==> config.mk <==
export PLATFORM = asap7
export DESIGN_NAME = semaforo_controlador
export DESIGN_NICKNAME = d
export VERILOG_FILES = /design/src/rtl/semaforo_controlador.sv
export SDC_FILE = /design/constraint.sdc
export NUM_CORES = 1
export LEC_CHECK = 0
export BUFFER_PORTS_ARGS = -buffer_cell BUFx2_ASAP7_75t_R
export CORE_MARGIN = 1
export CORE_UTILIZATION = 40
export CORNER = TC
export DETAILED_ROUTE_END_ITERATION = 8
export PLACE_DENSITY = 0.6
export SYNTH_ARGS = -nofsm -noshare
export SYNTH_HDL_FRONTEND = slang
export SYNTH_SLANG_ARGS = --single-unit
==> constraint.sdc <==
# times in ps, capacitances in fF
create_clock -name clock -period 460 [get_ports clock]
set_input_delay 92 -clock clock [delete_from_list [all_inputs] [get_ports clock]]
set_output_delay 92 -clock clock [all_outputs]
set_load 2 [all_outputs]
==> src/rtl/semaforo_controlador.sv <==
// Two-way crossing phase sequencer: NS and LO approaches with min/max green,
// fixed yellow and all-red clearance. All lamp outputs are registered.
module semaforo_controlador #(
    parameter int T_MIN_GREEN = 8,
    parameter int T_MAX_GREEN = 20,
    parameter int T_YELLOW    = 3,
    parameter int T_ALL_RED   = 1,
    parameter int CNT_W       = 8
) (
    input  logic       clock,
    input  logic       reset_n,
    input  logic       A,
    input  logic       B,
    input  logic       C,
    input  logic       D,
    output logic       ns_green,
    output logic       ns_yellow,
    output logic       ns_red,
    output logic       lo_green,
    output logic       lo_yellow,
    output logic       lo_red,
    output logic [2:0] fase,
    output logic       troca
);

    typedef enum logic [2:0] {
        NS_GREEN  = 3'd0,
        NS_YELLOW = 3'd1,
        RED_TO_LO = 3'd2,
        LO_GREEN  = 3'd3,
        LO_YELLOW = 3'd4,
        RED_TO_NS = 3'd5
    } fase_t;

    localparam logic [CNT_W-1:0] MIN_END = CNT_W'(T_MIN_GREEN - 1);
    localparam logic [CNT_W-1:0] MAX_END = CNT_W'(T_MAX_GREEN - 1);
    localparam logic [CNT_W-1:0] YEL_END = CNT_W'(T_YELLOW - 1);
    localparam logic [CNT_W-1:0] RED_END = CNT_W'(T_ALL_RED - 1);

    fase_t            state;
    fase_t            state_nx;
    logic [CNT_W-1:0] cnt;
    logic [CNT_W-1:0] cnt_nx;
    logic             dem_ns;
    logic             dem_lo;
    logic             ns_go;
    logic             lo_go;
    logic             in_green;

    assign dem_ns = A | B;
    assign dem_lo = C | D;

    // A green yields only to a waiting side, and is forced at the max point.
    assign ns_go = (cnt >= MIN_END) && dem_lo && (!dem_ns || cnt == MAX_END);
    assign lo_go = (cnt >= MIN_END) && dem_ns && (!dem_lo || cnt == MAX_END);

    assign in_green = (state == NS_GREEN) || (state == LO_GREEN);

    always_comb begin
        state_nx = state;
        case (state)
            NS_GREEN:  if (ns_go) state_nx = NS_YELLOW;
            NS_YELLOW: if (cnt == YEL_END) state_nx = RED_TO_LO;
            RED_TO_LO: if (cnt == RED_END) state_nx = LO_GREEN;
            LO_GREEN:  if (lo_go) state_nx = LO_YELLOW;
            LO_YELLOW: if (cnt == YEL_END) state_nx = RED_TO_NS;
            RED_TO_NS: if (cnt == RED_END) state_nx = NS_GREEN;
            default:   state_nx = RED_TO_NS;
        endcase
    end

    always_comb begin
        cnt_nx = cnt + CNT_W'(1);
        if (state_nx != state) begin
            cnt_nx = '0;
        end else if (in_green && cnt == MAX_END) begin
            cnt_nx = cnt;
        end
    end

    always_ff @(posedge clock or negedge reset_n) begin
        if (!reset_n) begin
            state     <= RED_TO_NS;
            cnt       <= '0;
            ns_green  <= 1'b0;
            ns_yellow <= 1'b0;
            ns_red    <= 1'b1;
            lo_green  <= 1'b0;
            lo_yellow <= 1'b0;
            lo_red    <= 1'b1;
            troca     <= 1'b0;
        end else begin
            state     <= state_nx;
            cnt       <= cnt_nx;
            ns_green  <= (state_nx == NS_GREEN);
            ns_yellow <= (state_nx == NS_YELLOW);
            ns_red    <= !(state_nx == NS_GREEN || state_nx == NS_YELLOW);
            lo_green  <= (state_nx == LO_GREEN);
            lo_yellow <= (state_nx == LO_YELLOW);
            lo_red    <= !(state_nx == LO_GREEN || state_nx == LO_YELLOW);
            troca     <= (state_nx != state) &&
                         (state_nx == NS_GREEN || state_nx == LO_GREEN);
        end
    end

    assign fase = state;

endmodule

==> summary.txt <==
Cells and area
  • Share of cells above drive strength 1: 0.343
  • Nets: ~140
  • Post-route design area: 18.8 um^2
  • Final Non-Filler Cells: 183
  • Layout Utilization: 0.479
  • Area Growth Syn to Fin: 15.1%
  • Diode count: 0
  • Most frequent cells in the layout: BUFx2, DFFASRHQNx1, TIEHIx1

Routing
  • Detailed Route Iter0 Violations: 34
  • Routed M4 length: around 21 um
  • Antenna-violating nets left: 0
  • Final WL: 257 um
  • Wl on M2: 104 um
  • DR vias: 1052
  • DRT Pass-1 Iters: 3
  • Per-cell routed wire length: 1.40 um
  • DR top layer: M5
  • WL M3: 121 um
  • Vias per inst: around 5.7
  • DRC: 0

Floorplan
  • Die area: 70.3 um^2
  • Initial cell density of the core: 0.416
  • Die X: 8.39 um
  • # IOs: 16
  • Die Y: 8.39 um
  • Rows: 23
  • Core area: 39.2 um^2

Placement
  • Cells after DPL: 179
  • Placer Congestion: 0.471
  • Placed Area: 18.4 um^2
  • Port Buffers: 15
  • Detailed Place HPWL: around 200 um

Timing
  • Slew headroom: 0.620
  • Final hold violations: 0
  • Fin crit share: 0.741
  • Setup-failing EPs final: 0
  • Final TNS setup: 0 ps
  • Post-layout minimum cycle time: approximately 340 ps
  • Slew Viols, Final: 0
  • Worst clock skew: around 3.8 ps
  • RSZ-0062 raised after global routing: no
  • Worst-Margin Slew: 122 ps
  • Top achievable clock speed: ~2.9 GHz

Yosys
  • Post-Synthesis Cells: 110
  • Share of the yosys chip area belonging to registers: 0.418
  • Post-synth cell types: 32
  • Top post-synthesis cells by area: DFFASRHQNx1, NOR2x1, BUFx6f
  • Post-synth top area share: 0.418
  • Dominant cell type by area after synthesis: DFFASRHQNx1
  • Yosys Warn Count: 1
  • Seq cells post-synth: 18
  • Post-synthesis cell area: 16.3 um^2
  • Avg Cell Area, Syn: ~0.15 um^2

Global route
  • GR Util All Layers: 0.0484
  • Number of global-route vias before repair: roughly 960
  • Largest net degree at the start of global routing: 19
  • GRT Residual Overflow: 0
  • First-pass GRT wire length: 421 um

CTS
  • Clock-pin slew on the worst setup and hold paths: 30 ps
  • CTS tree: built
  • CTS Root Cell: BUFx2
  • Clk Latency, worst-skew pair: 45 ps
  • Clock sink count: 18
  • Post-CTS setup buffers: 0
  • Post_cts resized: 0
  • Clock Tree Buf Depth: 2
  • TritonCTS buffer count: 3
  • H-tree levels: 1
  • Hold buffer count at CTS: 0

Run
  • Max-cap violation count: 0

Critical path
  • Worst setup SP type: flip-flop
  • Max incr delay on CP: between 100 and 150 ps
  • Worst-path fanout max: 10
  • Most frequent CP cell: OA211x2
  • CP top delay family: compound AO/OA/AOI/OAI gates
  • Crit-path cells: INVx6 > AND3x1 > AO32x1 > AO221x1 > OA211x2 > OA211x2
  • Arrival @ worst endpoint: 381 ps
  • Critical Path RT: roughly 500 ps
  • Worst path bufs/invs: 1
  • Setup Crit Path Kind: reg -> reg
  • CP endpoint kind: flip-flop
  • Slowest CP cell: DFFASRHQNx1

Hold path
  • Worst hold path type: in -> async

Pwr
  • Max rail drop VDD: 2240 uV
  • Leakage: 12.4 nW
  • Pwr Total: 214 uW
  • P per Cell Area: approximately 11000 nW/um^2

Outcome
  • Status: complete, no violations
## path summary, 6_finish.rpt
kind | slack, ps | to | from | depth (start not counted)
max in group asynchronous | 360 | ns_red$_DFF_PN1_ | reset_n | 1
worst max register to register | 119 | cnt[6]$_DFFE_PN0P_ | fase[0]$_DFF_PN1_ | 6
worst min register to register | 89 | cnt[1]$_DFFE_PN0P_ | cnt[1]$_DFFE_PN0P_ | 2
min in group clock | 89 | cnt[1]$_DFFE_PN0P_ | cnt[1]$_DFFE_PN0P_ | 2
worst min-delay path | 52 | lo_yellow$_DFF_PN0_ | reset_n | 1
worst max-delay path | 119 | cnt[6]$_DFFE_PN0P_ | fase[0]$_DFF_PN1_ | 6
## sequential cells by signal (all words and copies together) (netlist names)
| register | cells |
|---|---|
| cnt | 8 |
| fase | 3 |
| lo_green | 1 |
| lo_red | 1 |
| lo_yellow | 1 |
| ns_green | 1 |
| ns_red | 1 |
| ns_yellow | 1 |
| troca | 1 |
## routing by layer
layer  vias up  track usage
M1         410            -
M2         581        0.108
M3          51       0.0918
M4          10       0.0150
M5           0       0.0246
M6           0            0
M7           -            0
## cells in the mapped netlist
cell          n
BUFx4f        3
OA21x2        3
INVx2         1
AO221x1       2
AND5x2        1
OA22x2        1
BUFx6f        4
AOI21x1       4
AO21x1        5
TIEHIx1       1
AND3x1        4
AND4x2        2
OAI21x1       3
OA31x2        1
OR3x1         5
INVx6         1
OR2x2         4
NOR3x1        1
XNOR2x2       1
OR2x4         1
DFFASRHQNx1  18
AND4x1        2
BUFx3         2
AND2x2        6
NOR2x1        7
AOI211x1      1
XOR2x2        1
NAND2x1       5
OA211x2       5
AO32x1        2
INVx1        10
NAND3x1       3
## through the flow
step	setup WS (ps)	hold slack, ps
floorplan	122	65.3
global placement	127	88.9
detailed placement	124	90.6
CTS	119	51.3
global route	109	49.7
finish	119	51.8
## where the power goes
group / leakage [nW] / internal, mW / switching, mW
combinational: 9.18 / 0.0504 / 0.0605
sequential: 2.82 / 0.0569 / 0.0187
clock: 0.443 / 0.0140 / 0.0137
## cell type report
type / instances / area [um^2]
Clock buffer: 4 / 0.394
Fill cell: 226 / 20.5
Inverter: 12 / 0.612
Multi-Input combinational cell: 70 / 7.73
Sequential cell: 18 / 6.82
Tap cell: 46 / 1.34
Tie cell: 18 / 0.787
Timing Repair Buffer: 15 / 1.09
## kinds of logic (layout without fill, tap and decap cells)
| family | count (synthesis) | count (layout) | synth area share |
|---|---|---|---|
| buf+inv | 21 | 31 | 0.105 |
| other cells | 1 | 18 | 0.00268 |
| compound gates | 27 | 27 | 0.197 |
| simple gates | 41 | 41 | 0.257 |
| xor+xnor | 2 | 2 | 0.0197 |
| flops | 18 | 18 | 0.418 |
Note: power is estimated with default switching activity, not from simulation.
